### config.mk
export PLATFORM = asap7
export DESIGN_NAME = led_trail_pwm
export DESIGN_NICKNAME = d
export VERILOG_FILES = /design/src/rtl/led_trail_pwm.sv
export SDC_FILE = /design/constraint.sdc
export NUM_CORES = 1
export LEC_CHECK = 0
export ABC_AREA = 1
export BUFFER_PORTS_ARGS = -buffer_cell BUFx2_ASAP7_75t_R
export CAP_MARGIN = 10
export CORE_ASPECT_RATIO = 1.5
export CORE_MARGIN = 1
export CORE_UTILIZATION = 30
export CORNER = TC
export CTS_CLUSTER_DIAMETER = 50
export DETAILED_ROUTE_END_ITERATION = 8
export GPL_TIMING_DRIVEN = 1
export PLACE_DENSITY = 0.49
export SYNTH_ARGS = -nofsm -noshare
export SYNTH_HDL_FRONTEND = slang
export SYNTH_SLANG_ARGS = --single-unit
### constraint.sdc
# times in ps, capacitances in fF
create_clock -name clk -period 413 [get_ports clk]
set_clock_uncertainty 5 [all_clocks]
set_input_delay 61.95 -clock clk [delete_from_list [all_inputs] [get_ports clk]]
set_output_delay 61.95 -clock clk [all_outputs]
set_load 2 [all_outputs]
### src/rtl/led_trail_pwm.sv
// led_trail_pwm: per-channel PWM output stage with a decaying trail.
// A lit pattern bit snaps its channel to full brightness; once the bit drops,
// the channel level fades linearly by DECAY_STEP every DECAY_DIV clocks.
//
// Ports:
//   clk          system clock
//   rst          synchronous reset, active-high
//   enable       1 = run, 0 = freeze all state and blank outputs
//   pattern_in   raw LED pattern (bit i high = position i lit)
//   leds         registered PWM drive, one bit per channel
//   frame_start  registered one-cycle pulse while pwm counter sits at 0 after a wrap
//
// Build option: define LED_TRAIL_GAMMA_EN to compare against a registered
// square-law level (adds one pipeline stage, pattern->leds latency 3 clocks).
module led_trail_pwm #(
  parameter int NUM_LEDS   = 8,
  parameter int PWM_BITS   = 8,
  parameter int DECAY_DIV  = 50_000,
  parameter int DECAY_STEP = 16
) (
  input  logic                clk,
  input  logic                rst,
  input  logic                enable,
  input  logic [NUM_LEDS-1:0] pattern_in,
  output logic [NUM_LEDS-1:0] leds,
  output logic                frame_start
);
  localparam logic [PWM_BITS-1:0] LVL_MAX  = '1;
  localparam int                  PRE_W    = (DECAY_DIV > 1) ? $clog2(DECAY_DIV) : 1;
  localparam logic [PRE_W-1:0]    PRE_LAST = PRE_W'(DECAY_DIV - 1);
  localparam logic [PWM_BITS-1:0] STEP     = PWM_BITS'(DECAY_STEP);

  logic [PWM_BITS-1:0]                pwm_q, pwm_d;
  logic [PRE_W-1:0]                   pre_q, pre_d;
  logic                               decay_tick;
  logic [NUM_LEDS-1:0][PWM_BITS-1:0]  level_q, level_d;
  logic [NUM_LEDS-1:0][PWM_BITS-1:0]  cmp_lvl, cmp_val;
  logic [NUM_LEDS-1:0]                leds_q, leds_d;
  logic                               fs_q;

  always_comb begin
    pwm_d      = pwm_q + 1'b1;
    decay_tick = (pre_q == PRE_LAST);
    pre_d      = decay_tick ? '0 : pre_q + 1'b1;
  end

`ifdef LED_TRAIL_GAMMA_EN
  // Raw level is delayed alongside the square so the full-on/zero overrides
  // stay aligned with the gamma value they accompany.
  logic [NUM_LEDS-1:0][PWM_BITS-1:0] lvl_p_q, g_q, g_d;
`endif

  for (genvar i = 0; i < NUM_LEDS; i++) begin : g_lane
    always_comb begin
      level_d[i] = level_q[i];
      if (pattern_in[i])   level_d[i] = LVL_MAX;
      else if (decay_tick) level_d[i] = (level_q[i] < STEP) ? '0 : level_q[i] - STEP;
    end

`ifdef LED_TRAIL_GAMMA_EN
    logic [2*PWM_BITS-1:0] sq;
    assign sq         = (2*PWM_BITS)'(level_q[i]) * (2*PWM_BITS)'(level_q[i]);
    assign g_d[i]     = sq[2*PWM_BITS-1:PWM_BITS];
    assign cmp_lvl[i] = lvl_p_q[i];
    assign cmp_val[i] = g_q[i];
`else
    assign cmp_lvl[i] = level_q[i];
    assign cmp_val[i] = level_q[i];
`endif

    // Full scale is a hard on; otherwise duty is cmp_val / 2^PWM_BITS.
    assign leds_d[i] = (cmp_lvl[i] == LVL_MAX) ||
                       ((cmp_lvl[i] != '0) && (cmp_val[i] > pwm_q));
  end

  always_ff @(posedge clk) begin
    if (rst) begin
      pwm_q   <= '0;
      pre_q   <= '0;
      level_q <= '0;
      leds_q  <= '0;
      fs_q    <= 1'b0;
    end else if (enable) begin
      pwm_q   <= pwm_d;
      pre_q   <= pre_d;
      level_q <= level_d;
      leds_q  <= leds_d;
      fs_q    <= (pwm_q == LVL_MAX);
    end else begin
      leds_q  <= '0;
      fs_q    <= 1'b0;
    end
  end

`ifdef LED_TRAIL_GAMMA_EN
  always_ff @(posedge clk) begin
    if (rst) begin
      lvl_p_q <= '0;
      g_q     <= '0;
    end else if (enable) begin
      lvl_p_q <= level_q;
      g_q     <= g_d;
    end
  end
`endif

  assign leds        = leds_q;
  assign frame_start = fs_q;
endmodule
### asap7_excerpts/config.mk
# Some lines of asap7/config.mk
# A value set with ?= is a default, which the design's own settings replace.
export DONT_USE_CELLS          = *x1p*_ASAP7* *xp*_ASAP7*
export DONT_USE_CELLS          += SDF* ICG*
export IO_PLACER_H             ?= M4
export IO_PLACER_V             ?= M5
export PLACE_DENSITY ?= 0.60
export MIN_ROUTING_LAYER       ?= M2
export MIN_CLK_ROUTING_LAYER   ?= M4
export MAX_ROUTING_LAYER       ?= M7
### asap7_excerpts/tech.lef
# Some lines of asap7/lef/asap7_tech_1x_201209.lef
LAYER M1
  TYPE ROUTING ;
  DIRECTION VERTICAL ;
  PITCH 0.036 ;
  WIDTH 0.018 ;
END M1
LAYER M2
  TYPE ROUTING ;
  DIRECTION HORIZONTAL ;
  WIDTH 0.018 ;
  PITCH 0.045 0.036 ;
END M2
LAYER M3
  TYPE ROUTING ;
  DIRECTION VERTICAL ;
  PITCH 0.036 ;
  WIDTH 0.018 ;
END M3
LAYER M4
  TYPE ROUTING ;
  DIRECTION HORIZONTAL ;
  PITCH 0.048 ;
  WIDTH 0.024 ;
END M4
LAYER M5
  TYPE ROUTING ;
  DIRECTION VERTICAL ;
  PITCH 0.048 ;
  WIDTH 0.024 ;
END M5
LAYER M6
  TYPE ROUTING ;
  DIRECTION HORIZONTAL ;
  PITCH 0.064 ;
  WIDTH 0.032 ;
END M6
LAYER M7
  TYPE ROUTING ;
  DIRECTION VERTICAL ;
  PITCH 0.064 ;
  WIDTH 0.032 ;
  TYPE ROUTING ;
  DIRECTION VERTICAL ;
END M7
# Some lines of asap7/lef/asap7sc7p5t_28_R_1x_220121a.lef
SITE asap7sc7p5t
  CLASS CORE ;
  SIZE 0.054 BY 0.270 ;
END asap7sc7p5t
### asap7_excerpts/setRC.tcl
# Some lines of asap7/setRC.tcl
# Resistance in kohm and capacitance in fF, per um of wire. Final timing uses extracted values instead.
set_layer_rc -layer M2 -resistance 4.62311E-02 -capacitance 1.84542E-01
set_layer_rc -layer M3 -resistance 3.63251E-02 -capacitance 1.53955E-01
set_layer_rc -layer M4 -resistance 2.03083E-02 -capacitance 1.89434E-01
set_layer_rc -layer M5 -resistance 1.93005E-02 -capacitance 1.71593E-01
set_layer_rc -layer M6 -resistance 1.18619E-02 -capacitance 1.76146E-01
set_layer_rc -layer M7 -resistance 1.25311E-02 -capacitance 1.47030E-01
set_wire_rc -signal -resistance 3.23151E-02 -capacitance 1.73323E-01
set_wire_rc -clock -resistance 5.13971E-02 -capacitance 1.44549E-01
### asap7_excerpts/cells.lib
/* An excerpt, not the whole library; the values are those that the flow read. It holds, for a
   selection of cell families, the type with the most instances after synthesis (run 1). Some cells
   of the worst setup path after synthesis (run 1) are included. Some of that path's arcs have their
   delay table, in full. Units and nominal conditions, the same in each file, are given once.
   Everything else is left out. */
/* asap7/lib/NLDM/asap7sc7p5t_INVBUF_RVT_TT_nldm_220122.lib.gz */
library (asap7sc7p5t_INVBUF_RVT_TT_nldm_211120) {
  delay_model : table_lookup;
  capacitive_load_unit (1,ff);
  leakage_power_unit : "1pW";
  time_unit : "1ps";
  voltage_unit : "1V";
  input_threshold_pct_fall : 50;
  input_threshold_pct_rise : 50;
  nom_temperature : 25;
  nom_voltage : 0.7;
  output_threshold_pct_fall : 50;
  output_threshold_pct_rise : 50;
  slew_lower_threshold_pct_fall : 10;
  slew_lower_threshold_pct_rise : 10;
  slew_upper_threshold_pct_fall : 90;
  slew_upper_threshold_pct_rise : 90;
  operating_conditions (PVT_0P7V_25C) {
    process : 1;
    temperature : 25;
    voltage : 0.7;
  }
  lu_table_template (delay_template_7x7_x1) {
    variable_1 : input_net_transition;
    variable_2 : total_output_net_capacitance;
  }
  cell (INVx1_ASAP7_75t_R) {
    area : 0.04374;
    leakage_power () {
      value : 51.1588;
    }
    pin (Y) {
      direction : output;
      function : "!A";
      max_capacitance : 46.08;
      timing () {
        related_pin : "A";
        timing_sense : negative_unate;
        timing_type : combinational;
        cell_fall (delay_template_7x7_x1) {
          index_1 ("5, 10, 20, 40, 80, 160, 320");
          index_2 ("0.72, 1.44, 2.88, 5.76, 11.52, 23.04, 46.08");
          values ( \
            "6.00518, 8.39622, 13.0781, 22.4237, 41.1426, 78.379, 153.031", \
            "7.71302, 10.1596, 14.8368, 24.1492, 42.761, 80.0613, 154.617", \
            "10.1061, 13.3743, 18.4017, 27.697, 46.399, 83.5346, 158.105", \
            "13.269, 17.8226, 24.5832, 35.049, 53.655, 90.7296, 165.181", \
            "17.3575, 23.7179, 33.1966, 47.1425, 68.0362, 105.158, 179.514", \
            "22.5185, 31.2389, 44.3655, 63.7283, 92.1292, 134.491, 208.906", \
            "28.6074, 40.4989, 58.5851, 85.3283, 124.678, 182.428, 267.697" \
          );
        }
      }
    }
    pin (A) {
      direction : input;
      capacitance : 0.619928;
    }
  }
}
/* asap7/lib/NLDM/asap7sc7p5t_OA_RVT_TT_nldm_211120.lib.gz */
library (asap7sc7p5t_OA_RVT_TT_nldm_211120) {
  lu_table_template (delay_template_7x7_x1) {
    variable_1 : input_net_transition;
    variable_2 : total_output_net_capacitance;
  }
  cell (OAI21x1_ASAP7_75t_R) {
    area : 0.11664;
    leakage_power () {
      value : 140.085;
    }
    pin (Y) {
      direction : output;
      function : "(!A1 * !A2) + (!B)";
      max_capacitance : 46.08;
      timing () {
        related_pin : "A2";
        timing_sense : negative_unate;
        timing_type : combinational;
        cell_fall (delay_template_7x7_x1) {
          index_1 ("5, 10, 20, 40, 80, 160, 320");
          index_2 ("0.72, 1.44, 2.88, 5.76, 11.52, 23.04, 46.08");
          values ( \
            "7.93771, 10.0274, 14.1564, 22.3488, 38.6922, 71.3622, 136.674", \
            "9.15038, 11.2579, 15.4091, 23.6117, 39.9646, 72.624, 137.934", \
            "11.1191, 13.4981, 17.8524, 26.0543, 42.4635, 75.1129, 140.378", \
            "14.0621, 16.9359, 21.9755, 30.9006, 47.2554, 79.7916, 145.194", \
            "17.9028, 21.7487, 28.0838, 38.6772, 56.7831, 89.4328, 155.082", \
            "22.6691, 27.8013, 36.4449, 50.1675, 72.1214, 108.749, 174.267", \
            "28.2211, 35.3071, 47.0391, 65.5644, 94.2023, 138.655, 212.516" \
          );
        }
      }
    }
    pin (A1) {
      direction : input;
      capacitance : 1.1124;
    }
    pin (A2) {
      direction : input;
      capacitance : 0.952497;
    }
    pin (B) {
      direction : input;
      capacitance : 1.25069;
    }
  }
}
/* asap7/lib/NLDM/asap7sc7p5t_SIMPLE_RVT_TT_nldm_211120.lib.gz */
library (asap7sc7p5t_SIMPLE_RVT_TT_nldm_211120) {
  cell (NOR2x1_ASAP7_75t_R) {
    area : 0.08748;
    leakage_power () {
      value : 82.0628;
    }
    pin (Y) {
      direction : output;
      function : "(!A * !B)";
      max_capacitance : 46.08;
    }
    pin (A) {
      direction : input;
      capacitance : 1.00136;
    }
    pin (B) {
      direction : input;
      capacitance : 1.01718;
    }
  }
}
### Word level (Yosys, flattened, before mapping)

Index checks and enable logic that the tools add are counted.

* muxes and demuxes: 25
* bitwise operators: 1
* equal/unequal tests: 10
* reductions and logical operators: 41
* magnitude comparators: 16
* $add $sub $neg: 10

Operators by type and width (count)
* 8-bit two-way mux: 24
* 8-bit == test, second input constant: 9
* 8-bit greater-than comparator: 8
* 8-bit by 5-bit less-than comparator with 1-bit output, second input constant: 8
* 8-bit nonzero test: 8
* 8-bit by 5-bit subtractor with 8-bit output, second input constant: 8
* 16-bit by 1-bit adder with 16-bit output, second input constant: 1
* 16-bit == test, second input constant: 1
* 16-bit two-way mux: 1
* 2-bit AND reduction: 8
* 2-bit nonzero test: 8
* 8-bit by 1-bit adder with 8-bit output, second input constant: 1
* 1-bit logical AND: 8
* 1-bit logical OR: 8
* 2-bit OR reduction: 1
* 1-bit NOT: 1

* bits in registers: 97
* bits of input ports: 11
* output and inout bits: 9

### Logic depth before layout (Yosys ltp)

Gate-level depths: netlist (run 1).

* depth after elaboration: 4
* depth in mapped cells: 9
* depth with buffers taken out: 8

### Worst setup path before layout (run 1)

OpenSTA, ideal clock, no wires.

* path type: register to register
* start: register pre_q[15]
* end: register level_q, in the netlist cmp_lvl[15]
* buffers on the path: 1
* slack: 160.6 ps
* data arrival time: 225.9 ps
* stages on the path, launching flop included: 8
* required time: 386.5 ps
* library setup time: 21.5 ps
* cell sequence: DFFHQNx1 > INVx1 > NAND3x2 > NOR3x2 > NAND2x2 > BUFx12f > OAI21x1 > AOI21x1

* longest elaborated chain between the ends: 3

Ends and longest elaborated chain
* from (decl): line 34 `logic [PRE_W-1:0] pre_q, pre_d;`
* from (signal assigned): line 85 `pre_q <= pre_d;`
* 16-bit == test: line 43 `decay_tick = (pre_q == PRE_LAST);`
* 2-bit nonzero test (no source line)
* 2-bit AND reduction (no source line)
* to (signal assigned): line 86 `level_q <= level_d;`
* to (decl): line 36 `logic [NUM_LEDS-1:0][PWM_BITS-1:0] level_q, level_d;`

No other way between the ends.
A chain may end at the register's enable or synchronous reset.

### Final worst setup path (run 1)

* start: register pre_q[1]
* end: register level_q, in the netlist cmp_lvl[37]

Same word-level chain as after synthesis.

### Use of the excerpt's cells after synthesis (run 1)

Cells by type
* INVx1: count 96, total area 4.199 µm²
* OAI21x1: count 81, total area 9.448 µm²
* NOR2x1: count 75, total area 6.561 µm²
* other types (32): count 362, total area 54.223 µm²
* total: count 614, total area 74.431 µm²

### Slew, load and delay along the worst setup path after synthesis (run 1)

OpenSTA, ideal clock, no wires.

* path type: register to register
* launch clock arrival: 0.0 ps

Arcs
* DFFHQNx1: timing arc CLK to QN, transitions rise to rise, input slew 0.0 ps, load capacitance 4.08 fF, arc delay 63.5 ps
* INVx1: timing arc A to Y, transitions rise to fall, input slew 47.0 ps, load capacitance 3.73 fF, arc delay 29.4 ps
* NAND3x2: timing arc B to Y, transitions fall to rise, input slew 34.5 ps, load capacitance 2.29 fF, arc delay 24.4 ps
* NOR3x2: timing arc C to Y, transitions rise to fall, input slew 30.4 ps, load capacitance 3.00 fF, arc delay 23.3 ps
* NAND2x2: timing arc B to Y, transitions fall to rise, input slew 24.5 ps, load capacitance 10.04 fF, arc delay 33.1 ps
* BUFx12f: timing arc A to Y, transitions rise to rise, input slew 52.0 ps, load capacitance 9.52 fF, arc delay 28.8 ps
* OAI21x1: timing arc A2 to Y, transitions rise to fall, input slew 13.7 ps, load capacitance 0.96 fF, arc delay 10.6 ps
* AOI21x1: timing arc A2 to Y, transitions fall to rise, input slew 18.1 ps, load capacitance 0.56 fF, arc delay 12.9 ps

* data arrival time: 225.9 ps
* required time: 386.5 ps
* slack: 160.6 ps

==> results_tabular.tex, run 1 <==
\begin{tabular}{lr}
\hline
Metric & Value \\
\hline
\multicolumn{2}{l}{\textbf{Status}} \\
Outcome & finished clean \\
\multicolumn{2}{l}{\textbf{Clocking}} \\
Hold buffer count at cts & 0 \\
CTS-repair resized insts & 0 \\
Clock slew seen by the registers of the worst setup and hold paths & 25 ps \\
CTS tree & built \\
Clock Sinks & 73 \\
Clock tree root driver cell & BUFx4\_ASAP7\_75t\_R \\
Setup Buffers After CTS & 0 \\
Number of buffers between clock root and the deepest sink & 2 \\
Cts bufs inserted & 9 \\
Clock latency of the later-clocked register in the worst-skew pair & 67 ps \\
\# H-tree levels & 3 \\
\multicolumn{2}{l}{\textbf{Placement}} \\
Final weighted congestion of routability-driven global placement & 0.517 \\
Total placed cells including tap cells & roughly 760 \\
Detailed placer's ending HPWL & between 1 and 1.5 mm \\
\# port buffers & 19 \\
\multicolumn{2}{l}{\textbf{Finish}} \\
Most used cells in the layout excluding fill and tap cells & 96 x INVx1\_ASAP7\_75t\_R, 81 x OAI21x1\_ASAP7\_75t\_R, 75 x NOR2x1\_ASAP7\_75t\_R, 73 x DFFHQNx1\_ASAP7\_75t\_R, 66 x AOI21x1\_ASAP7\_75t\_R \\
ANT cells & 0 \\
Area used by multi-input combinational logic & 46.1 sq um \\
Final design utilization & 0.331 \\
Growth of design area from synthesis to finish & 9.25\% \\
Net count of the finished layout & 638 \\
Filler instances & 1199 \\
Fraction of layout cells with a size suffix above 1 & 0.191 \\
Area taken by flip-flops and latches & 21.3 sq um \\
Leading cell type in the layout, fill and taps excluded & INVx1\_ASAP7\_75t\_R \\
Final std cells w/o fill & 774 \\
\multicolumn{2}{l}{\textbf{Yosys}} \\
Share of synthesized cell area in full adder, half adder and majority cells & 0 \\
Area fraction in compound gates after synthesis & 0.334 \\
Xor/xnor cell area share of the yosys netlist & 0 \\
Largest family of logic cells by synthesized area & compound AO/OA/AOI/OAI gates \\
Total standard cell area after synthesis & between 70 and 80 sq um \\
Gate count of the mapped netlist & roughly 600 \\
Fraction of registers with async set or reset after synthesis & 0 \\
Commonest register cell after synthesis & DFFHQNx1\_ASAP7\_75t\_R \\
Cell type contributing the most total cell area after synthesis & DFFHQNx1\_ASAP7\_75t\_R \\
Sequential fraction of the synthesis area & 0.286 \\
Main area contributors after synthesis & DFFHQNx1\_ASAP7\_75t\_R 29\%, OAI21x1\_ASAP7\_75t\_R 13\%, AOI21x1\_ASAP7\_75t\_R 10\% \\
Synth cell types & 35 \\
Synthesized area divided by synthesized cell count & 0.121 sq um \\
Yosys synthesis warning count & 1 \\
Post-synthesis share of cell area spent on and, or, nand and nor gates & 0.285 \\
Register bit count reported by yosys & 73 \\
Share of Yosys cell area claimed by the top area cell type & 0.286 \\
Syn Nets & 625 \\
\multicolumn{2}{l}{\textbf{GRT}} \\
Vias in the first global route & 4926 \\
Total track usage & 0.0618 \\
Largest net degree at the start of global routing & 25 \\
Total congestion overflow & 0 \\
First-pass GRT wire length & 2.45 mm \\
\multicolumn{2}{l}{\textbf{Worst hold path}} \\
Worst hold path class & input pin to flip-flop \\
\multicolumn{2}{l}{\textbf{Detailed routing}} \\
Number of nets with antenna violations after detailed routing & 0 \\
M3 Wirelength & just under 900 um \\
Detailed router's first-iteration violation count & between 50 and 60 \\
Routed wire length on M4 & about 45 um \\
Number of iterations in the first detailed-routing pass & 3 \\
Final WL & 1.53 mm \\
Detailed-route DRC error count & 0 \\
M2 WL & between 500 and 600 um \\
Detail-routed net length per standard cell & slightly below 2 um \\
Count of vias placed by the detailed router & about 4900 \\
Via count normalized by instance count & 6.28 \\
\multicolumn{2}{l}{\textbf{Die}} \\
Y dimension of the die & 21.3 um \\
Die boundary width & 14.9 um \\
Initial core utilization & 0.303 \\
Core area & 245 sq um \\
Row cnt & 71 \\
Total Die Area & 316 sq um \\
Number of top-level pins & 20 \\
\multicolumn{2}{l}{\textbf{Setup path}} \\
Crit path required time & 459 ps \\
Slowest cell on the critical path & DFFHQNx1\_ASAP7\_75t\_R \\
Kind of capture point of the worst setup path & flip-flop \\
Crit Path Class & flip-flop to flip-flop \\
Launching element type of the critical path & flip-flop \\
Crit-path max FO & 24 \\
Most frequent cell on the critical path & NOR2x2\_ASAP7\_75t\_R \\
Largest stage delay, worst path & 75 ps \\
Worst Path Buf+Inv & 0 \\
Gate family responsible for the most delay along the worst path & simple AND/OR/NAND/NOR gates \\
Cells traversed along the worst timing path & NOR2x2, NAND2x2, NOR2x2, NAND2x2, NOR2x2, OAI21x1, AOI21x1 \\
Data arrival time of the worst path & 338 ps \\
\multicolumn{2}{l}{\textbf{Timing}} \\
Setup Total Neg Slack & 0 ps \\
Worst Tran Pin Value & 174 ps \\
Number of hold-slack violations in the final timing report & 0 \\
Max Slew Vio Count & 0 \\
Slew HR & 0.455 \\
Upper clock frequency limit & about 3400 MHz \\
Number of setup violations in the final report & 0 \\
Tcrit/Tclk final & 0.706 \\
Setup repair after global routing missed its margin & false \\
Crit path time final & 292 ps \\
\multicolumn{2}{l}{\textbf{Power and ir drop}} \\
Switching power total & 157 uW \\
Part of the total power dissipated in the clock network & 0.429 \\
Leakage power of the design & 64.8 nW \\
Areal power density over the cells & approximately 7000 nW/um\^{}2 \\
Worst supply voltage drop on vdd & approximately 2.2 mV \\
Seq pwr share & 0.399 \\
Final Total Pwr & just under 600 uW \\
Net Sw Frac & 0.271 \\
Comb power frac & 0.172 \\
Internal power & roughly 420 uW \\
\multicolumn{2}{l}{\textbf{Job}} \\
Max-cap viol count & 0 \\
\hline
\end{tabular}
[per-stage QoR]
| stage | setup slack, ps | hold WS [ps] | cell area [sq um] |
|---|---|---|---|
| 2_1_floorplan | 161 | 50.0 | 74.4 |
| 3_3_place_gp | 97.8 | 52.0 | 78.0 |
| 3_5_place_dp | 91.9 | 52.2 | 78.0 |
| 4_1_cts | 121 | 23.4 | 81.3 |
| 5_1_grt | 108 | 23.9 | 81.3 |
| 6_report | 121 | 25.4 | 81.3 |
[state kept, by name (all words and copies together) (netlist names)]
signal       cells
cmp_lvl         40
frame_start      1
leds             8
pre_q           16
pwm_q            8
[cell type report]
cell class | count | share of cell area
tap | 142 | 0.0509
timing repair buffer | 26 | 0.0246
clock inverter | 1 | 0.000897
inverter | 101 | 0.0558
multi-input combinational | 416 | 0.566
sequential | 73 | 0.262
clock buffer | 15 | 0.0396
[worst paths after layout]
path,start,end,slack (ps),depth (start not counted)
max,pre_q[1]$_SDFFE_PP0P_,cmp_lvl[37]$_SDFFE_PP0P_,121,7
min reg2reg,pwm_q[1]$_SDFFE_PP0P_,pwm_q[1]$_SDFFE_PP0P_,53,1
min,pattern_in[6],cmp_lvl[54]$_SDFFE_PP0P_,25,4
max reg2reg,pre_q[1]$_SDFFE_PP0P_,cmp_lvl[37]$_SDFFE_PP0P_,121,7
[worst register-to-register path, stage delays in order (launching register included)]
cell                  delay [ps]
DFFHQNx1_ASAP7_75t_R          75
NOR2x2_ASAP7_75t_R            29
NAND2x2_ASAP7_75t_R           21
NOR2x2_ASAP7_75t_R            22
NAND2x2_ASAP7_75t_R           14
NOR2x2_ASAP7_75t_R            65
OAI21x1_ASAP7_75t_R           31
AOI21x1_ASAP7_75t_R           15
[cell families after synthesis]
logic type	after synthesis
DFF	73
and+or+nand+nor	209
buffers and inverters	125
AOI/OAI and AO/OA	207
[routing by layer]
| layer | part of all wire | GRT usage |
|---|---|---|
| M7 | 0 | 0 |
| M6 | 0 | 0 |
| M5 | 0.018 | 0.0163 |
| M4 | 0.029 | 0.0139 |
| M3 | 0.57 | 0.145 |
| M2 | 0.38 | 0.120 |
[power by group through the flow]
stage / clock network (mW) / registers, mW / logic [mW]
finish: 0.249 / 0.231 / 0.0998
global route: 0.259 / 0.232 / 0.106
CTS: 0.252 / 0.231 / 0.101
detailed placement: 0 / 0.240 / 0.101
global placement: 0 / 0.240 / 0.0997
floorplan: 0 / 0.238 / 0.0891
[synthesized netlist by cell type (2+ instances only)]
cell / instances
NOR2x2_ASAP7_75t_R: 8
NAND2x1_ASAP7_75t_R: 39
BUFx6f_ASAP7_75t_R: 3
AO21x1_ASAP7_75t_R: 14
DFFHQNx1_ASAP7_75t_R: 73
NOR3x1_ASAP7_75t_R: 6
NAND2x2_ASAP7_75t_R: 7
OA21x2_ASAP7_75t_R: 13
AO22x1_ASAP7_75t_R: 9
OA22x2_ASAP7_75t_R: 4
AND2x4_ASAP7_75t_R: 2
NAND3x2_ASAP7_75t_R: 2
INVx1_ASAP7_75t_R: 96
AND3x1_ASAP7_75t_R: 24
BUFx2_ASAP7_75t_R: 17
AOI22x1_ASAP7_75t_R: 10
NOR2x1_ASAP7_75t_R: 75
BUFx12f_ASAP7_75t_R: 3
AND4x1_ASAP7_75t_R: 3
OAI21x1_ASAP7_75t_R: 81
OA211x2_ASAP7_75t_R: 2
AO211x2_ASAP7_75t_R: 6
INVx2_ASAP7_75t_R: 3
AOI21x1_ASAP7_75t_R: 66
NAND3x1_ASAP7_75t_R: 11
AND2x2_ASAP7_75t_R: 28
No activity file was read; power rests on OpenSTA's default activity.
==> inputs of run 2 (changes only) <==
--- a/config.mk
+++ b/config.mk
@@ -15,7 +15,7 @@
 export CTS_CLUSTER_DIAMETER = 50
 export DETAILED_ROUTE_END_ITERATION = 8
 export GPL_TIMING_DRIVEN = 1
-export PLACE_DENSITY = 0.49
+export PLACE_DENSITY = 0.5
 export SYNTH_ARGS = -nofsm -noshare
 export SYNTH_HDL_FRONTEND = slang
 export SYNTH_SLANG_ARGS = --single-unit
==> constraint.sdc (replaced) <==
# times in ps, capacitances in fF
create_clock -name clk -period 260 [get_ports clk]
set_clock_uncertainty 5 [all_clocks]
set_input_delay 39 -clock clk [delete_from_list [all_inputs] [get_ports clk]]
set_output_delay 39 -clock clk [all_outputs]
set_load 2 [all_outputs]
==> run 2 against run 1 <==
  * Via count grew 4.7%
  * First-iteration DRC count shrank 18%
  * Global-route usage is essentially flat
  * Sequential share of layout area shrank 0.57 points
  * Largest cell class unchanged
  * Largest power group is now sequential cells
  * Highest routed layer unchanged
==> results_tabular.tex, run 2 (synthesis gave the netlist of run 1 again) <==
\begin{tabular}{lr}
\hline
Metric & Value \\
\hline
\multicolumn{2}{l}{\textbf{GRT}} \\
Total track usage & 0.0615 (was 0.0618) \\
Largest net degree at the start of global routing & 26 (was 25) \\
First-pass GRT wire length & 2.46 mm (was 2.45 mm) \\
Vias in the first global route & 5003 (was 4926) \\
Total congestion overflow & 0 (unchanged) \\
\multicolumn{2}{l}{\textbf{Die}} \\
Row cnt & 71 (unchanged) \\
Initial core utilization & 0.303 (unchanged) \\
Die boundary width & 14.9 um (unchanged) \\
Core area & 245 sq um (unchanged) \\
Y dimension of the die & 21.3 um (unchanged) \\
Total Die Area & 316 sq um (unchanged) \\
Number of top-level pins & 20 (unchanged) \\
\multicolumn{2}{l}{\textbf{Setup path}} \\
Slowest cell on the critical path & DFFHQNx2\_ASAP7\_75t\_R (was DFFHQNx1\_ASAP7\_75t\_R) \\
Kind of capture point of the worst setup path & flip-flop (unchanged) \\
Most frequent cell on the critical path & AOI21x1\_ASAP7\_75t\_R (was NOR2x2\_ASAP7\_75t\_R) \\
Capture instance of the worst register-to-register path & cmp\_lvl[37]\$\_SDFFE\_PP0P\_ (unchanged) \\
Crit Reg-Reg Startpoint & pre\_q[7]\$\_SDFFE\_PP0P\_ (was pre\_q[1]\$\_SDFFE\_PP0P\_) \\
Crit path required time & 305 ps (was 459 ps) \\
Cells traversed along the worst timing path & INVx3, NOR2x1, NAND2x1, NOR2x2, AOI21x1, OAI21x1, AOI21x1 (was NOR2x2, NAND2x2, NOR2x2, NAND2x2, NOR2x2, OAI21x1, AOI21x1) \\
Largest stage delay, worst path & 83 ps (was 75 ps) \\
Worst reg-to-reg setup slack & 12 ps (was 121 ps) \\
Data arrival time of the worst path & 294 ps (was 338 ps) \\
Crit Path Class & flip-flop to flip-flop (unchanged) \\
Crit-path max FO & 8 (was 24) \\
Launching element type of the critical path & flip-flop (unchanged) \\
Logic depth of the worst register-to-register path & 7 (unchanged) \\
\multicolumn{2}{l}{\textbf{Timing}} \\
Number of hold-slack violations in the final timing report & 0 (unchanged) \\
Slew HR & 0.574 (was 0.455) \\
Worst hold-check slack & 5.91 ps (was 25.4 ps) \\
Upper clock frequency limit & 4030 MHz (was 3430 MHz) \\
Max Slew Vio Count & 0 (unchanged) \\
Number of setup violations in the final report & 0 (unchanged) \\
Worst Tran Pin Value & 136 ps (was 174 ps) \\
Crit path time final & 248 ps (was 292 ps) \\
Setup Total Neg Slack & 0 ps (unchanged) \\
Setup repair after global routing missed its margin & false (unchanged) \\
Tcrit/Tclk final & 0.955 (was 0.706) \\
\multicolumn{2}{l}{\textbf{Finish}} \\
Leading cell type in the layout, fill and taps excluded & INVx1\_ASAP7\_75t\_R (unchanged) \\
Most used cells in the layout excluding fill and tap cells & 96 x INVx1\_ASAP7\_75t\_R, 81 x OAI21x1\_ASAP7\_75t\_R, 75 x NOR2x1\_ASAP7\_75t\_R, 71 x DFFHQNx1\_ASAP7\_75t\_R, 66 x AOI21x1\_ASAP7\_75t\_R (was 96 x INVx1\_ASAP7\_75t\_R, 81 x OAI21x1\_ASAP7\_75t\_R, 75 x NOR2x1\_ASAP7\_75t\_R, 73 x DFFHQNx1\_ASAP7\_75t\_R, 66 x AOI21x1\_ASAP7\_75t\_R) \\
Net count of the finished layout & 675 (was 638) \\
Area taken by flip-flops and latches & 21.3 sq um (about the same) \\
Filler instances & 1167 (was 1199) \\
Area used by multi-input combinational logic & 46.1 sq um (unchanged) \\
Fraction of layout cells with a size suffix above 1 & 0.239 (was 0.191) \\
Number of flip-flops under the largest register name & 40 (unchanged) \\
Cell area after layout & 83.2 sq um (was 81.3 sq um) \\
Growth of design area from synthesis to finish & 11.8\% (was 9.25\%) \\
ANT cells & 0 (unchanged) \\
\multicolumn{2}{l}{\textbf{Placement}} \\
Dpl cell area & 81.3 sq um (was 78.0 sq um) \\
Detailed placer's ending HPWL & 1.16 mm (was 1.14 mm) \\
Final weighted congestion of routability-driven global placement & 0.547 (was 0.517) \\
\# port buffers & 19 (unchanged) \\
\multicolumn{2}{l}{\textbf{Worst hold path}} \\
Worst Hold Path Cells & 4 (unchanged) \\
End point of the worst hold path & cmp\_lvl[6]\$\_SDFFE\_PP0P\_ (was cmp\_lvl[54]\$\_SDFFE\_PP0P\_) \\
Worst hold path class & input pin to flip-flop (unchanged) \\
Hold wc startpoint & pattern\_in[0] (was pattern\_in[6]) \\
\multicolumn{2}{l}{\textbf{Clocking}} \\
Clock tree root driver cell & BUFx4\_ASAP7\_75t\_R (unchanged) \\
Cts bufs inserted & 9 (unchanged) \\
Clock latency of the later-clocked register in the worst-skew pair & 65 ps (was 67 ps) \\
Clock Sinks & 73 (unchanged) \\
\# H-tree levels & 3 (unchanged) \\
CTS tree & built (unchanged) \\
Number of buffers between clock root and the deepest sink & 2 (unchanged) \\
Clock slew seen by the registers of the worst setup and hold paths & 24 ps (was 25 ps) \\
\multicolumn{2}{l}{\textbf{Power and ir drop}} \\
Areal power density over the cells & 9070 nW/um\^{}2 (was 7130 nW/um\^{}2) \\
Final Total Pwr & 755 uW (was 580 uW) \\
Worst supply voltage drop on vdd & 2.29 mV (was 2.18 mV) \\
Leakage power of the design & 69.4 nW (was 64.8 nW) \\
\multicolumn{2}{l}{\textbf{Detailed routing}} \\
Via count normalized by instance count & 6.27 (was 6.28) \\
Count of vias placed by the detailed router & 5086 (was 4860) \\
Number of nets with antenna violations after detailed routing & 0 (unchanged) \\
Detailed-route DRC error count & 0 (unchanged) \\
Detailed router's first-iteration violation count & 42 (was 51) \\
Detail-routed net length per standard cell & 1.88 um (was 1.97 um) \\
Number of iterations in the first detailed-routing pass & 3 (unchanged) \\
Final WL & 1.53 mm (about the same) \\
\multicolumn{2}{l}{\textbf{Status}} \\
Outcome & finished clean (unchanged) \\
\multicolumn{2}{l}{\textbf{Job}} \\
Max-cap viol count & 0 (unchanged) \\
\hline
\end{tabular}
[run 2: per-stage QoR]
step / util / std cells / setup slack (ps)
floorplan: - / 614 / 7.58
detailed placement: 0.331 / 792 / 5.77
CTS: 0.338 / 809 / 3.86
global route: 0.339 / 811 / 0.542
global placement: 0.331 / 792 / 6.99
finish: 0.339 / 811 / 11.8
[run 2: cell type report]
cell class	count	area share
inverters	101	0.0545
flip-flops and latches	73	0.256
multi-input cells	416	0.553
repair buffers	63	0.0664
clock buffers	15	0.0189
well taps	142	0.0498
clock inverters	1	0.000876
[run 2: worst max path at each step]
| stage | from | end | slack (ps) | cells after the start |
|---|---|---|---|---|
| 2_1_floorplan | pre_q[15]$_SDFFE_PP0P_ | cmp_lvl[15]$_SDFFE_PP0P_ | 8 | 7 |
| 6_report | pre_q[7]$_SDFFE_PP0P_ | cmp_lvl[37]$_SDFFE_PP0P_ | 12 | 7 |
| 3_3_place_gp | pre_q[5]$_SDFFE_PP0P_ | pre_q[14]$_SDFFE_PP0P_ | 7 | 6 |
| 3_5_place_dp | pre_q[5]$_SDFFE_PP0P_ | pre_q[14]$_SDFFE_PP0P_ | 6 | 6 |
| 4_1_cts | pre_q[7]$_SDFFE_PP0P_ | cmp_lvl[47]$_SDFFE_PP0P_ | 4 | 7 |
| 5_1_grt | pre_q[7]$_SDFFE_PP0P_ | cmp_lvl[28]$_SDFFE_PP0P_ | 0.5 | 7 |
[run 2: repair_timing]
action                                 in CTS  in global routing
setup endpoints to repair                   0                 32
setup buffers                               0                  1
hold buffers                                1                  1
endpoints found under the hold margin       1                  1
resized for setup                           0                  3
[run 2: critical path: cells and delay by family (launching register included)]
kind,cells,cell delay (ps)
buffers and inverters,1,15
AND/OR/NAND/NOR,3,67
flip-flops,1,83
AO/OA/AOI/OAI,3,60
[run 2: routing by layer]
layer / GRT usage / up-vias / wire length, um
M1: - / 2110 / -
M2: 0.119 / 2808 / 551
M3: 0.146 / 146 / 883
M4: 0.0136 / 22 / 66
M5: 0.0153 / 0 / 26
M6: 0 / 0 / 0
M7: 0 / - / 0
[run 2: power by group]
group	internal (mW)	leakage, nW	switching (mW)
clock network	0.102	1.90	0.121
registers	0.350	16.4	0.0148
logic	0.0651	51.1	0.102
total	0.517	69.4	0.238
==> inputs of run 3 (changes only) <==
--- a/config.mk
+++ b/config.mk
@@ -12,10 +12,11 @@
 export CORE_MARGIN = 1
 export CORE_UTILIZATION = 30
 export CORNER = TC
-export CTS_CLUSTER_DIAMETER = 50
+export CTS_CLUSTER_DIAMETER = 5
 export DETAILED_ROUTE_END_ITERATION = 8
 export GPL_TIMING_DRIVEN = 1
-export PLACE_DENSITY = 0.5
+export PLACE_DENSITY = 0.48
+export SLEW_MARGIN = 10
 export SYNTH_ARGS = -nofsm -noshare
 export SYNTH_HDL_FRONTEND = slang
 export SYNTH_SLANG_ARGS = --single-unit
==> run 3 against run 2 <==
  * Hold slack got worse by 1.8 ps
  * Register-to-register slack lost 3 ps
  * Flip-flop and latch count did not move
==> results_tabular.tex, run 3 (synthesis gave the netlist of run 1 again) <==
\begin{tabular}{lr}
\hline
Metric & Value \\
\hline
\multicolumn{2}{l}{\textbf{Placement}} \\
Dpl cell area & 81.4 sq um (was 81.3 sq um) \\
Total placed cells including tap cells & 793 (was 792) \\
Worst slack, placed & 0.803 ps (was 5.77 ps) \\
Final weighted congestion of routability-driven global placement & 0.560 (was 0.547) \\
Detailed placer's ending HPWL & 1.20 mm (was 1.16 mm) \\
\# port buffers & 19 (unchanged) \\
\multicolumn{2}{l}{\textbf{Timing}} \\
Worst Tran Pin Value & 123 ps (was 136 ps) \\
Setup ws final & 9.23 ps (was 11.8 ps) \\
Slew HR & 0.616 (was 0.574) \\
Number of setup violations in the final report & 0 (unchanged) \\
Upper clock frequency limit & 3990 MHz (was 4030 MHz) \\
Setup repair after global routing missed its margin & false (unchanged) \\
Worst hold-check slack & 4.07 ps (was 5.91 ps) \\
Max Slew Vio Count & 0 (unchanged) \\
Tcrit/Tclk final & 0.965 (was 0.955) \\
Setup Total Neg Slack & 0 ps (unchanged) \\
Crit path time final & 251 ps (was 248 ps) \\
Number of hold-slack violations in the final timing report & 0 (unchanged) \\
\multicolumn{2}{l}{\textbf{Job}} \\
Max-cap viol count & 0 (unchanged) \\
\multicolumn{2}{l}{\textbf{Finish}} \\
Most used cells in the layout excluding fill and tap cells & 96 x INVx1\_ASAP7\_75t\_R, 81 x OAI21x1\_ASAP7\_75t\_R, 74 x NOR2x1\_ASAP7\_75t\_R, 72 x DFFHQNx1\_ASAP7\_75t\_R, 66 x AOI21x1\_ASAP7\_75t\_R (was 96 x INVx1\_ASAP7\_75t\_R, 81 x OAI21x1\_ASAP7\_75t\_R, 75 x NOR2x1\_ASAP7\_75t\_R, 71 x DFFHQNx1\_ASAP7\_75t\_R, 66 x AOI21x1\_ASAP7\_75t\_R) \\
Leading cell type in the layout, fill and taps excluded & INVx1\_ASAP7\_75t\_R (unchanged) \\
Filler instances & 1210 (was 1167) \\
Growth of design area from synthesis to finish & 13.2\% (was 11.8\%) \\
Number of flip-flops under the largest register name & 40 (unchanged) \\
Final std cells w/o fill & 814 (was 811) \\
ANT cells & 0 (unchanged) \\
Fraction of layout cells with a size suffix above 1 & 0.244 (was 0.239) \\
Final design utilization & 0.343 (was 0.339) \\
Cell area after layout & 84.2 sq um (was 83.2 sq um) \\
Net count of the finished layout & 678 (was 675) \\
\multicolumn{2}{l}{\textbf{Status}} \\
Outcome & finished clean (unchanged) \\
\multicolumn{2}{l}{\textbf{Detailed routing}} \\
Routed wire length on M4 & 57 um (was 66 um) \\
M3 Wirelength & 891 um (was 883 um) \\
Final WL & 1.55 mm (was 1.53 mm) \\
M2 WL & 566 um (was 551 um) \\
Detailed-route DRC error count & 0 (unchanged) \\
Detail-routed net length per standard cell & 1.90 um (was 1.88 um) \\
Number of nets with antenna violations after detailed routing & 0 (unchanged) \\
Detailed router's first-iteration violation count & 73 (was 42) \\
Via count normalized by instance count & 6.31 (was 6.27) \\
Number of iterations in the first detailed-routing pass & 4 (was 3) \\
Count of vias placed by the detailed router & 5139 (was 5086) \\
\multicolumn{2}{l}{\textbf{GRT}} \\
Global routing M2 resource utilization & 0.121 (was 0.119) \\
Vias in the first global route & 5122 (was 5003) \\
M3 usage & 0.148 (was 0.146) \\
Largest net degree at the start of global routing & 46 (was 26) \\
Total congestion overflow & 0 (unchanged) \\
Most congested layer reported by global routing & M3 (unchanged) \\
Total track usage & 0.0626 (was 0.0615) \\
Global routing M4 resource utilization & 0.0129 (was 0.0136) \\
First-pass GRT wire length & 2.51 mm (was 2.46 mm) \\
\multicolumn{2}{l}{\textbf{Worst hold path}} \\
Hold wc startpoint & pattern\_in[5] (was pattern\_in[0]) \\
Worst Hold Path Cells & 4 (unchanged) \\
End point of the worst hold path & cmp\_lvl[46]\$\_SDFFE\_PP0P\_ (was cmp\_lvl[6]\$\_SDFFE\_PP0P\_) \\
Worst hold path class & input pin to flip-flop (unchanged) \\
\multicolumn{2}{l}{\textbf{Setup path}} \\
Capture instance of the worst register-to-register path & cmp\_lvl[6]\$\_SDFFE\_PP0P\_ (was cmp\_lvl[37]\$\_SDFFE\_PP0P\_) \\
Launching element type of the critical path & flip-flop (unchanged) \\
Crit Reg-Reg Startpoint & pre\_q[13]\$\_SDFFE\_PP0P\_ (was pre\_q[7]\$\_SDFFE\_PP0P\_) \\
Crit path required time & 313 ps (was 305 ps) \\
Kind of capture point of the worst setup path & flip-flop (unchanged) \\
Crit Path Class & flip-flop to flip-flop (unchanged) \\
Logic depth of the worst register-to-register path & 7 (unchanged) \\
Crit-path max FO & 18 (was 8) \\
Worst reg-to-reg setup slack & 9 ps (was 12 ps) \\
Data arrival time of the worst path & 304 ps (was 294 ps) \\
\multicolumn{2}{l}{\textbf{Clocking}} \\
Hold buffer count at cts & 0 (was 1) \\
Number of buffers between clock root and the deepest sink & 2 (unchanged) \\
CTS tree & built (unchanged) \\
Clock slew seen by the registers of the worst setup and hold paths & 26 ps (was 24 ps) \\
Clock Sinks & 73 (unchanged) \\
Clock latency of the later-clocked register in the worst-skew pair & 67 ps (was 65 ps) \\
Clock tree root driver cell & BUFx4\_ASAP7\_75t\_R (unchanged) \\
\# H-tree levels & 3 (unchanged) \\
Cts bufs inserted & 9 (unchanged) \\
\multicolumn{2}{l}{\textbf{Die}} \\
Total Die Area & 316 sq um (unchanged) \\
Y dimension of the die & 21.3 um (unchanged) \\
Initial core utilization & 0.303 (unchanged) \\
Number of top-level pins & 20 (unchanged) \\
Row cnt & 71 (unchanged) \\
Die boundary width & 14.9 um (unchanged) \\
Core area & 245 sq um (unchanged) \\
\multicolumn{2}{l}{\textbf{Power and ir drop}} \\
Worst supply voltage drop on vdd & 3.82 mV (was 2.29 mV) \\
Areal power density over the cells & 9710 nW/um\^{}2 (was 9070 nW/um\^{}2) \\
Leakage power of the design & 71.4 nW (was 69.4 nW) \\
Final Total Pwr & 818 uW (was 755 uW) \\
\hline
\end{tabular}
-- run 3: layout make-up --
type                            count  area (sq um)  share of cell area
Sequential cell                    73          21.3               0.253
Inverter                          101          4.53              0.0538
Tap cell                          142          4.14              0.0492
Clock buffer                       12          1.87              0.0222
Timing Repair Buffer               66          5.79              0.0687
Clock inverter                      4         0.350             0.00415
Multi-Input combinational cell    416          46.2               0.549
-- run 3: how the worst max path moves through the flow --
stage	start	end	slack [ps]	cells past startpoint
floorplan	pre_q[15]$_SDFFE_PP0P_	cmp_lvl[15]$_SDFFE_PP0P_	8	7
global placement	pre_q[5]$_SDFFE_PP0P_	pre_q[14]$_SDFFE_PP0P_	4	7
detailed placement	pre_q[5]$_SDFFE_PP0P_	pre_q[14]$_SDFFE_PP0P_	0.8	7
CTS	pre_q[2]$_SDFFE_PP0P_	cmp_lvl[6]$_SDFFE_PP0P_	0.2	8
global route	pre_q[3]$_SDFFE_PP0P_	cmp_lvl[6]$_SDFFE_PP0P_	0.4	8
finish	pre_q[13]$_SDFFE_PP0P_	cmp_lvl[6]$_SDFFE_PP0P_	9	7
-- run 3: critical path: stages (launching register included) --
cell and delay [ps]:
DFFHQNx2_ASAP7_75t_R 75, INVx1_ASAP7_75t_R 29, NOR3x1_ASAP7_75t_R 20, NAND3x1_ASAP7_75t_R 29, NOR2x2_ASAP7_75t_R 17, BUFx6f_ASAP7_75t_R 30, OAI21x1_ASAP7_75t_R 19, AOI21x1_ASAP7_75t_R 11
-- run 3: per-layer routing --
layer	vias up	share of wire
M1	2115	-
M5	0	0.021
M7	-	0
M3	120	0.58
M6	0	0
M4	27	0.037
M2	2877	0.37
-- run 3: report_power, final --
group	switching (mW)	internal, mW
registers	0.0148	0.350
clock network	0.136	0.150
logic	0.102	0.0646
-- run 3: timing repair --
| item | 4_1_cts | 5_1_grt |
|---|---|---|
| endpoints found under the setup margin | 1 | 24 |
| setup buffers | 0 | 5 |
| pin swaps | 1 | 2 |
| gates resized for setup | 1 | 2 |
